[config.mk]
export PLATFORM = asap7
export DESIGN_NAME = tdm_demux4
export DESIGN_NICKNAME = d
export VERILOG_FILES = /design/src/rtl/tdm_demux4.sv
export SDC_FILE = /design/constraint.sdc
export NUM_CORES = 1
export LEC_CHECK = 0
export ABC_AREA = 1
export BUFFER_PORTS_ARGS = -buffer_cell BUFx2_ASAP7_75t_R
export CORE_MARGIN = 1.2
export CORE_UTILIZATION = 57
export CORNER = TC
export DETAILED_ROUTE_END_ITERATION = 12
export PLACE_DENSITY = 0.81
export SKIP_CTS_REPAIR_TIMING = 1
export SLEW_MARGIN = 20
export SYNTH_ARGS = -nofsm -noshare
export SYNTH_HDL_FRONTEND = slang
export SYNTH_SLANG_ARGS = --single-unit
[constraint.sdc]
# times in ps, capacitances in fF
create_clock -name clk -period 270 [get_ports clk]
set_clock_uncertainty 5 [all_clocks]
set_input_delay 13.5 -clock clk [delete_from_list [all_inputs] [get_ports clk]]
set_output_delay 13.5 -clock clk [all_outputs]
set_load 5 [all_outputs]
[src/rtl/tdm_demux4.sv]
// TDM receive demux: rebuilds four parallel channel samples from a
// slot-ordered beat stream aligned by a start-of-frame flag on slot 0.
module tdm_demux4 #(
    parameter int DATA_W = 8
) (
    input  logic              clk,
    input  logic              rst,
    input  logic              in_valid,
    input  logic [DATA_W-1:0] in_data,
    input  logic              in_sof,
    output logic [DATA_W-1:0] y0,
    output logic [DATA_W-1:0] y1,
    output logic [DATA_W-1:0] y2,
    output logic [DATA_W-1:0] y3,
    output logic              out_valid,
    output logic [1:0]        slot,
    output logic              locked,
    output logic              sync_err
);

    typedef enum logic {HUNT, RUN} state_t;

    state_t            state_q, state_d;
    logic [1:0]        slot_q, slot_d;
    logic [DATA_W-1:0] sh0_q, sh0_d, sh1_q, sh1_d, sh2_q, sh2_d;
    logic [DATA_W-1:0] y0_q, y0_d, y1_q, y1_d, y2_q, y2_d, y3_q, y3_d;
    logic              ov_q, ov_d, err_q, err_d;

    always_comb begin
        state_d = state_q;
        slot_d  = slot_q;
        sh0_d   = sh0_q;
        sh1_d   = sh1_q;
        sh2_d   = sh2_q;
        y0_d    = y0_q;
        y1_d    = y1_q;
        y2_d    = y2_q;
        y3_d    = y3_q;
        ov_d    = 1'b0;
        err_d   = 1'b0;
        if (in_valid) begin
            if (state_q == HUNT) begin
                if (in_sof) begin
                    sh0_d   = in_data;
                    slot_d  = 2'd1;
                    state_d = RUN;
                end
            end else if (in_sof && slot_q != 2'd0) begin
                // Early SOF restarts the frame on this beat
                err_d  = 1'b1;
                sh0_d  = in_data;
                slot_d = 2'd1;
            end else if (!in_sof && slot_q == 2'd0) begin
                err_d   = 1'b1;
                slot_d  = 2'd0;
                state_d = HUNT;
            end else begin
                unique case (slot_q)
                    2'd0: sh0_d = in_data;
                    2'd1: sh1_d = in_data;
                    2'd2: sh2_d = in_data;
                    2'd3: begin
                        y0_d = sh0_q;
                        y1_d = sh1_q;
                        y2_d = sh2_q;
                        y3_d = in_data;
                        ov_d = 1'b1;
                    end
                endcase
                slot_d = slot_q + 2'd1;
            end
        end
    end

    always_ff @(posedge clk) begin
        if (rst) begin
            state_q <= HUNT;
            slot_q  <= '0;
            sh0_q   <= '0;
            sh1_q   <= '0;
            sh2_q   <= '0;
            y0_q    <= '0;
            y1_q    <= '0;
            y2_q    <= '0;
            y3_q    <= '0;
            ov_q    <= 1'b0;
            err_q   <= 1'b0;
        end else begin
            state_q <= state_d;
            slot_q  <= slot_d;
            sh0_q   <= sh0_d;
            sh1_q   <= sh1_d;
            sh2_q   <= sh2_d;
            y0_q    <= y0_d;
            y1_q    <= y1_d;
            y2_q    <= y2_d;
            y3_q    <= y3_d;
            ov_q    <= ov_d;
            err_q   <= err_d;
        end
    end

    assign y0        = y0_q;
    assign y1        = y1_q;
    assign y2        = y2_q;
    assign y3        = y3_q;
    assign out_valid = ov_q;
    assign sync_err  = err_q;
    assign slot      = slot_q;
    assign locked    = (state_q == RUN);

endmodule

==> results of run 1 <==
layout make-up:
cell class	instances	area [um^2]
fill	392	20.82
sequential	61	17.79
clock buffer	16	2.012
inverter	57	2.595
multi-input combinational	183	20.32
timing repair buffer	86	6.517
tap	62	1.808
cell usage in the layout, fill, tap and decap left out:
cell type	synthesis	routed
DFFHQNx1	61	61
BUFx24	0	1
OA21x2	27	27
INVx1	54	53
NAND2x2	1	1
XOR2x2	1	1
NAND2x1	4	4
BUFx2	8	87
BUFx4f	0	2
AOI21x1	8	8
NOR2x2	39	39
INVx2	2	3
AO21x1	1	1
BUFx10	0	3
AND3x1	11	11
NOR2x1	37	37
OAI21x1	40	40
INVx5	1	1
AND4x1	2	2
AND2x2	9	9
BUFx6f	2	2
BUFx3	7	7
OA22x2	1	1
OR4x1	2	2
stage by stage:
step	instances	worst slack (ps)
floorplan	320	39.98
global placement	420	37.49
detailed placement	420	33.26
CTS	436	30.04
global route	465	8.845
finish	465	15.29
worst max-delay path: cells and delay by family (launching register included):
family	cells	cell delay, ps
DFF	1	72
buffers and inverters	3	84
and+or+nand+nor	3	78
metal layers:
metal  GRT usage (%)  wire length (um)  vias to the layer above
M4             2.647                71                       40
M7                 0                 0                        -
M6                 0                 0                        0
M2             14.54               257                     1401
M3             14.02               356                      149
M5             3.553                31                        0
M1                 -                 -                     1140
logic make-up after synthesis:
family,count (synthesis),synth area share [%]
simple gates,105,27.11
buf+inv,76,10.75
xor+xnor,1,0.3756
flops,61,41.65
compound gates,77,20.11
path summary, 6_finish.rpt:
check	end	slack (ps)	cells past startpoint
max	out_valid	15	6
min	slot[1]	8	4
max reg2reg	out_valid	15	6
min reg2reg	y0[6]	61	3
state kept, by name (all words and copies together), names as in the netlist:
register   count
locked         1
sh1_q          8
y3             8
sync_err       1
y1             8
y2             8
out_valid      1
slot           2
sh2_q          8
sh0_q          8
y0             8
report_power, final:
| part | total, mW | internal (mW) | leakage (nW) | switching (mW) |
|---|---|---|---|---|
| logic | 0.0443 | 0.0173 | 35.2 | 0.0269 |
| registers | 0.272 | 0.270 | 13.4 | 0.00203 |
| clock network | 0.228 | 0.133 | 2.59 | 0.0952 |
| total | 0.544 | 0.420 | 51.2 | 0.124 |
==> impl_metrics.json, run 1 <==
{
  "outcome": "complete, no violations",
  "layout.nets": 410,
  "final.min_clock_period_ps": 254.7,
  "crit_fanout": 11,
  "fin_area_um2": 51.04,
  "setup_violations": 0,
  "syn_area_per_cell_um2": 0.1335,
  "post-route-period-util_pct": 94.34,
  "grt_first_pass_wirelength_mm": 1.112,
  "path_clk_slew_ps": 29,
  "syn_inst": 320,
  "drc_errors": 0,
  "maxCapViolCount": 0,
  "grt_max_degree": 23,
  "grt.overflow.total": 0,
  "worstSkewPairLatency_ps": 62,
  "finalPower_mw": 0.5441,
  "crit_path_start_kind": "register",
  "hold_violations": 0,
  "yosys-top-cells-area": "DFFHQNx1, NOR2x2, OAI21x1",
  "fmax_mhz": 3926,
  "critPathKind": "register to register",
  "peakVddDrop_v": 0.004284,
  "worstPathRequired_ps": 315,
  "root_buffer": "BUFx2",
  "ys.flop_type": "DFFHQNx1",
  "dr.pass1.iters": 3,
  "wl_per_cell_um": 1.542,
  "cts_buffers": 9,
  "worstMarginPinSlew_ps": 90.65,
  "io_pins": 49,
  "ys_ff_latch": 61,
  "rsz0062_at_grt": "false",
  "power_leakage_nw": 51.17,
  "portBuffers": 48,
  "avgViaCountPerCell": 5.871,
  "fin_hold_ws_ps": 7.751,
  "num_vias": 2730,
  "initial_utilization_pct": 59.42,
  "hp-start": "in_valid",
  "cts_sinks": 61,
  "synth_top_area_share_pct": 41.65,
  "ys_types": 22,
  "slew_headroom_pct": 71.67,
  "yosysWarnings": 1,
  "synth_common_cells": "DFFHQNx1, INVx1, OAI21x1",
  "crit_path_max_incr_delay_ps": 72,
  "grt_usage_pct": 7.090,
  "htreeDepth": 3,
  "p_per_area_mw_per_mm2": 10660,
  "dp_hpwl_um": 499,
  "synth_area_leader_cell": "DFFHQNx1",
  "synth_fp_nets": 332,
  "die_height_um": 11.06,
  "grt_pass1_vias": 2537,
  "placed_cell_area_um2": 46.92,
  "syn_area_um2": 42.71,
  "setup_tns_ps": 0,
  "final-max-slew-violation-count": 0,
  "rows": 31,
  "die_w_um": 11.06,
  "antenna_left": 0,
  "cts_tree": "built",
  "routabilityCongestion": 0.5127,
  "critPathLaunch": "locked",
  "wl_um": 717,
  "endpoint_kind": "register",
  "antenna_cells": 0,
  "synthArstFlopShare_pct": 0,
  "cts_max_path_buffers": 2,
  "r2r_start": "locked",
  "first_iter_violations": 24,
  "crit_chain": "INVx5 > NAND2x2 > OR4x1 > BUFx3 > NOR2x1 > BUFx2",
  "drive_above_1_share_pct": 45.66,
  "yosysSeqAreaShare_pct": 41.65,
  "die_area_um2": 122.2,
  "design.core.area_um2": 71.86,
  "area_delta_synth_final_pct": 19.53,
  "arrival_ps": 299,
  "crit_slowest_cell": "DFFHQNx1",
  "hp-class": "input pin to register",
  "postLayoutCoreUtil_pct": 71.03,
  "yosysMostFrequentCell": "DFFHQNx1"
}
Note: power is estimated with default switching activity, not from simulation.
==> run 2, diff against run 1 <==
==> constraint.sdc (replaced) <==
# times in ps, capacitances in fF
create_clock -name clk -period 270 [get_ports clk]
set_clock_uncertainty 5 [all_clocks]
set_input_delay 27 -clock clk [delete_from_list [all_inputs] [get_ports clk]]
set_output_delay 27 -clock clk [all_outputs]
set_load 5 [all_outputs]
==> impl_metrics.json, run 2 (synthesized netlist as in run 1, its figures left out) <==
{
  "endpoint_kind": "register",
  "power_leakage_nw": 48.97,
  "dr_wl_m4_um": 61,
  "first_iter_violations": 50,
  "final.min_clock_period_ps": 244.0,
  "wl_um": 656,
  "critPathCapture": "y0[4]",
  "grt_pass1_vias": 2526,
  "hp-class": "input pin to register",
  "num_vias": 2578,
  "maxCapViolCount": 0,
  "crit_path_start_kind": "register",
  "die_height_um": 11.06,
  "io_pins": 49,
  "fmax_mhz": 4099,
  "drive_above_1_share_pct": 42.97,
  "p_per_area_mw_per_mm2": 10370,
  "critPathKind": "register to register",
  "final_common_cell": "BUFx2",
  "peakVddDrop_v": 0.003569,
  "grt_usage_pct": 7.001,
  "worstMarginPinSlew_ps": 89.55,
  "final_cell_mix": "BUFx2, DFFHQNx1, INVx1",
  "worstSkewPairLatency_ps": 61,
  "setup_tns_ps": 0,
  "crit_fanout": 21,
  "grt.overflow.total": 0,
  "routabilityCongestion": 0.5107,
  "worstPathRequired_ps": 313,
  "cts_sinks": 61,
  "avgViaCountPerCell": 5.780,
  "grt_max_degree": 23,
  "root_buffer": "BUFx2",
  "path_clk_slew_ps": 32,
  "htreeDepth": 3,
  "cts_buffers": 9,
  "drc_errors": 0,
  "setup_violations": 0,
  "dr.pass1.iters": 2,
  "die_area_um2": 122.2,
  "area_delta_synth_final_pct": 15.50,
  "r2r_end": "y0[4]",
  "antenna_left": 0,
  "r2r_cells": 5,
  "initial_utilization_pct": 59.42,
  "grt_first_pass_wirelength_mm": 1.096,
  "die_w_um": 11.06,
  "finalPower_mw": 0.5116,
  "wl_m3_um": 331,
  "final-max-slew-violation-count": 0,
  "slew_headroom_pct": 72.02,
  "wl_m2_um": 239,
  "portBuffers": 48,
  "layout.nets": 391,
  "cts_max_path_buffers": 2,
  "dp_hpwl_um": 489.5,
  "rsz0062_at_grt": "false",
  "antenna_cells": 0,
  "post-route-period-util_pct": 90.37,
  "wl_per_cell_um": 1.471,
  "hold_violations": 0,
  "cts_tree": "built",
  "r2r_start": "slot[0]",
  "arrival_ps": 287,
  "critPathLaunch": "slot[0]",
  "outcome": "complete, no violations",
  "design.core.area_um2": 71.86,
  "rows": 31,
  "reg2reg_slack_ps": 26
}
run 2: cell count changes in the layout (fill, tap and decap cells not counted), sizes merged:
cell and delta:
BUF -20, INV +1
run 2: final cells by class:
class	instances	area, um^2
Clock buffer	15	1.677
Clock inverter	1	0.07290
Fill cell	399	22.54
Inverter	57	2.595
Multi-Input combinational cell	183	20.32
Sequential cell	61	17.79
Tap cell	62	1.808
Timing Repair Buffer	67	5.059
run 2: through the flow:
stage          std cells  instance area (um^2)  utilization (%)  hold slack (ps)  setup slack, ps
5_1_grt              446                 49.32            68.63           0.7868            19.19
3_3_place_gp         419                 46.77            65.08            44.34            32.91
4_1_cts              435                 48.52            67.52           -25.01            28.71
6_report             446                 49.32            68.63            5.577            26.01
2_1_floorplan        320                 42.70                -            19.41            39.98
3_5_place_dp         419                 46.77            65.08            44.78            32.34
run 2: worst min path at each step:
stage | startpoint | endpoint | cells past startpoint
6_report | in_sof | slot[0] | 3
5_1_grt | in_sof | slot[0] | 3
4_1_cts | rst | out_valid | 2
3_5_place_dp | rst | out_valid | 2
3_3_place_gp | rst | out_valid | 2
2_1_floorplan | rst | out_valid | 1
run 2: worst max-delay path: stages, from the launching register on:
cell and delay (ps):
DFFHQNx1 77, INVx2 26, AND4x1 37, BUFx3 47
OAI21x1 24, NOR2x2 11
run 2: where the power goes:
part           internal (mW)  leakage (nW)  switching [mW]  total, mW
logic                 0.0142          33.5          0.0252     0.0394
clock network          0.105          2.09          0.0959      0.201
registers              0.270          13.4         0.00200      0.272
total                  0.389          49.0           0.123      0.512
run 2: per-layer routing:
layer / GRT usage (%) / vias to the layer above / share of wire (%)
M1: - / 1102 / -
M2: 14.30 / 1319 / 36
M4: 2.974 / 34 / 9.3
M3: 14.02 / 123 / 50
M5: 2.978 / 0 / 3.7
M6: 0 / 0 / 0
M7: 0 / - / 0
==> run 3, diff against run 2 <==
ABC_CLOCK_PERIOD_IN_PS = 270   (was unset)
CELL_PAD_IN_SITES_DETAIL_PLACEMENT = 2   (was unset)
CELL_PAD_IN_SITES_GLOBAL_PLACEMENT = 2   (was unset)
CORE_UTILIZATION = 38   (was 57)
PLACE_DENSITY = unset   (was 0.81)
PLACE_DENSITY_LB_ADDON = 0.1   (was unset)
==> impl_metrics.json, run 3 (synthesized netlist as in run 1, its figures left out) <==
{
  "routabilityCongestion": 0.5054,
  "crit_slowest_cell": "DFFHQNx1",
  "crit_family": "simple AND/OR/NAND/NOR gates",
  "first_iter_violations": 55,
  "path_common_cell": "NOR2x2",
  "drc_errors": 0,
  "worstMarginPinSlew_ps": 108.6,
  "die_height_um": 13,
  "root_buffer": "BUFx2",
  "arrival_ps": 290,
  "num_vias": 2666,
  "power_leakage_nw": 48.74,
  "final_common_cell": "BUFx2",
  "layout.nets": 391,
  "hold_violations": 0,
  "dr.pass1.iters": 3,
  "dr_wl_m4_um": 57,
  "dp_hpwl_um": 551.4,
  "final-max-slew-violation-count": 0,
  "grt_max_degree": 60,
  "endpoint_kind": "register",
  "drive_above_1_share_pct": 42.82,
  "p_per_area_mw_per_mm2": 9702,
  "wl_um": 777,
  "crit_path_max_incr_delay_ps": 72,
  "die_w_um": 13,
  "rsz0062_at_grt": "false",
  "hp-class": "input pin to register",
  "worstSkewPairLatency_ps": 61,
  "initial_utilization_pct": 39.53,
  "avgViaCountPerCell": 5.808,
  "critPathBufInv": 2,
  "worstPathRequired_ps": 323,
  "post-route-period-util_pct": 87.95,
  "htreeDepth": 3,
  "antenna_cells": 0,
  "cts_sinks": 61,
  "crit_path_start_kind": "register",
  "portBuffers": 48,
  "cts_max_path_buffers": 2,
  "postLayoutCoreUtil_pct": 45.82,
  "rows": 38,
  "cts_buffers": 9,
  "crit_chain": "INVx5 > NAND2x2 > OR4x1 > BUFx6f > NOR2x2 > NOR2x2",
  "outcome": "complete, no violations",
  "final_cell_mix": "BUFx2, DFFHQNx1, INVx1",
  "reg2reg_slack_ps": 33,
  "setup_tns_ps": 0,
  "wl_per_cell_um": 1.693,
  "slew_headroom_pct": 66.07,
  "design.core.area_um2": 108.0,
  "wl_m2_um": 344,
  "crit_fanout": 18,
  "fmax_mhz": 4211,
  "antenna_left": 0,
  "grt_first_pass_wirelength_mm": 1.255,
  "cts_tree": "built",
  "setup_violations": 0,
  "grt.overflow.total": 0,
  "area_delta_synth_final_pct": 15.91,
  "path_clk_slew_ps": 31,
  "die_area_um2": 169.0,
  "io_pins": 49,
  "final.min_clock_period_ps": 237.5,
  "maxCapViolCount": 0,
  "critPathKind": "register to register",
  "peakVddDrop_v": 0.002815,
  "grt_usage_pct": 6.007,
  "wl_m3_um": 346,
  "grt_pass1_vias": 2674
}
run 3: cell types whose count changed in the layout (fill, tap and decap cells not counted):
cell and change:
BUFx2 +3, BUFx3 -3, BUFx10 +2, BUFx4f -2, BUFx24 -1, BUFx6f +1
INVx3 -1
run 3: layout make-up:
| class | instances | area (um^2) |
|---|---|---|
| clock buffers | 15 | 1.356 |
| fillers | 731 | 58.54 |
| inverters | 57 | 2.595 |
| multi-input cells | 183 | 20.32 |
| flip-flops and latches | 61 | 17.79 |
| well taps | 76 | 2.216 |
| repair buffers | 67 | 5.220 |
run 3: path summary, 6_finish.rpt:
check | depth (start not counted) | from | end
min | 4 | rst | out_valid
min reg2reg | 3 | sh1_q[1] | y1[1]
max | 6 | locked | y0[0]
max reg2reg | 6 | locked | y0[0]
run 3: report_power, final:
group          internal (mW)  switching [mW]  leakage, nW  total, mW
Sequential             0.270         0.00198         13.4      0.272
Combinational         0.0147          0.0257         33.9     0.0404
Clock                 0.0759          0.0922         1.47      0.168
run 3: through the flow:
step | worst slack [ps] | hold slack [ps] | std cells | power, mW | area [um^2]
2_1_floorplan | 39.98 | 19.41 | 320 | 0.3104 | 42.70
3_3_place_gp | 38.15 | 43.37 | 432 | 0.3211 | 47.27
3_5_place_dp | 35.90 | 43.30 | 432 | 0.3213 | 47.27
4_1_cts | 33.00 | -27.56 | 447 | 0.4816 | 48.62
5_1_grt | 26.16 | 0.8277 | 459 | 0.4955 | 49.50
6_report | 32.52 | 6.085 | 459 | 0.4802 | 49.50
run 3: worst reg2reg max path, stage delays in order, from the launching register on:
cell	delay [ps]
DFFHQNx1	72
INVx5	16
NAND2x2	18
OR4x1	45
BUFx6f	39
NOR2x2	26
NOR2x2	13
run 3: per-layer routing:
metal	GRT usage, %	share of wire [%]
M2	13.59	44
M3	10.54	45
M4	2.931	7.3
M5	2.651	3.6
M6	0	0
M7	0	0
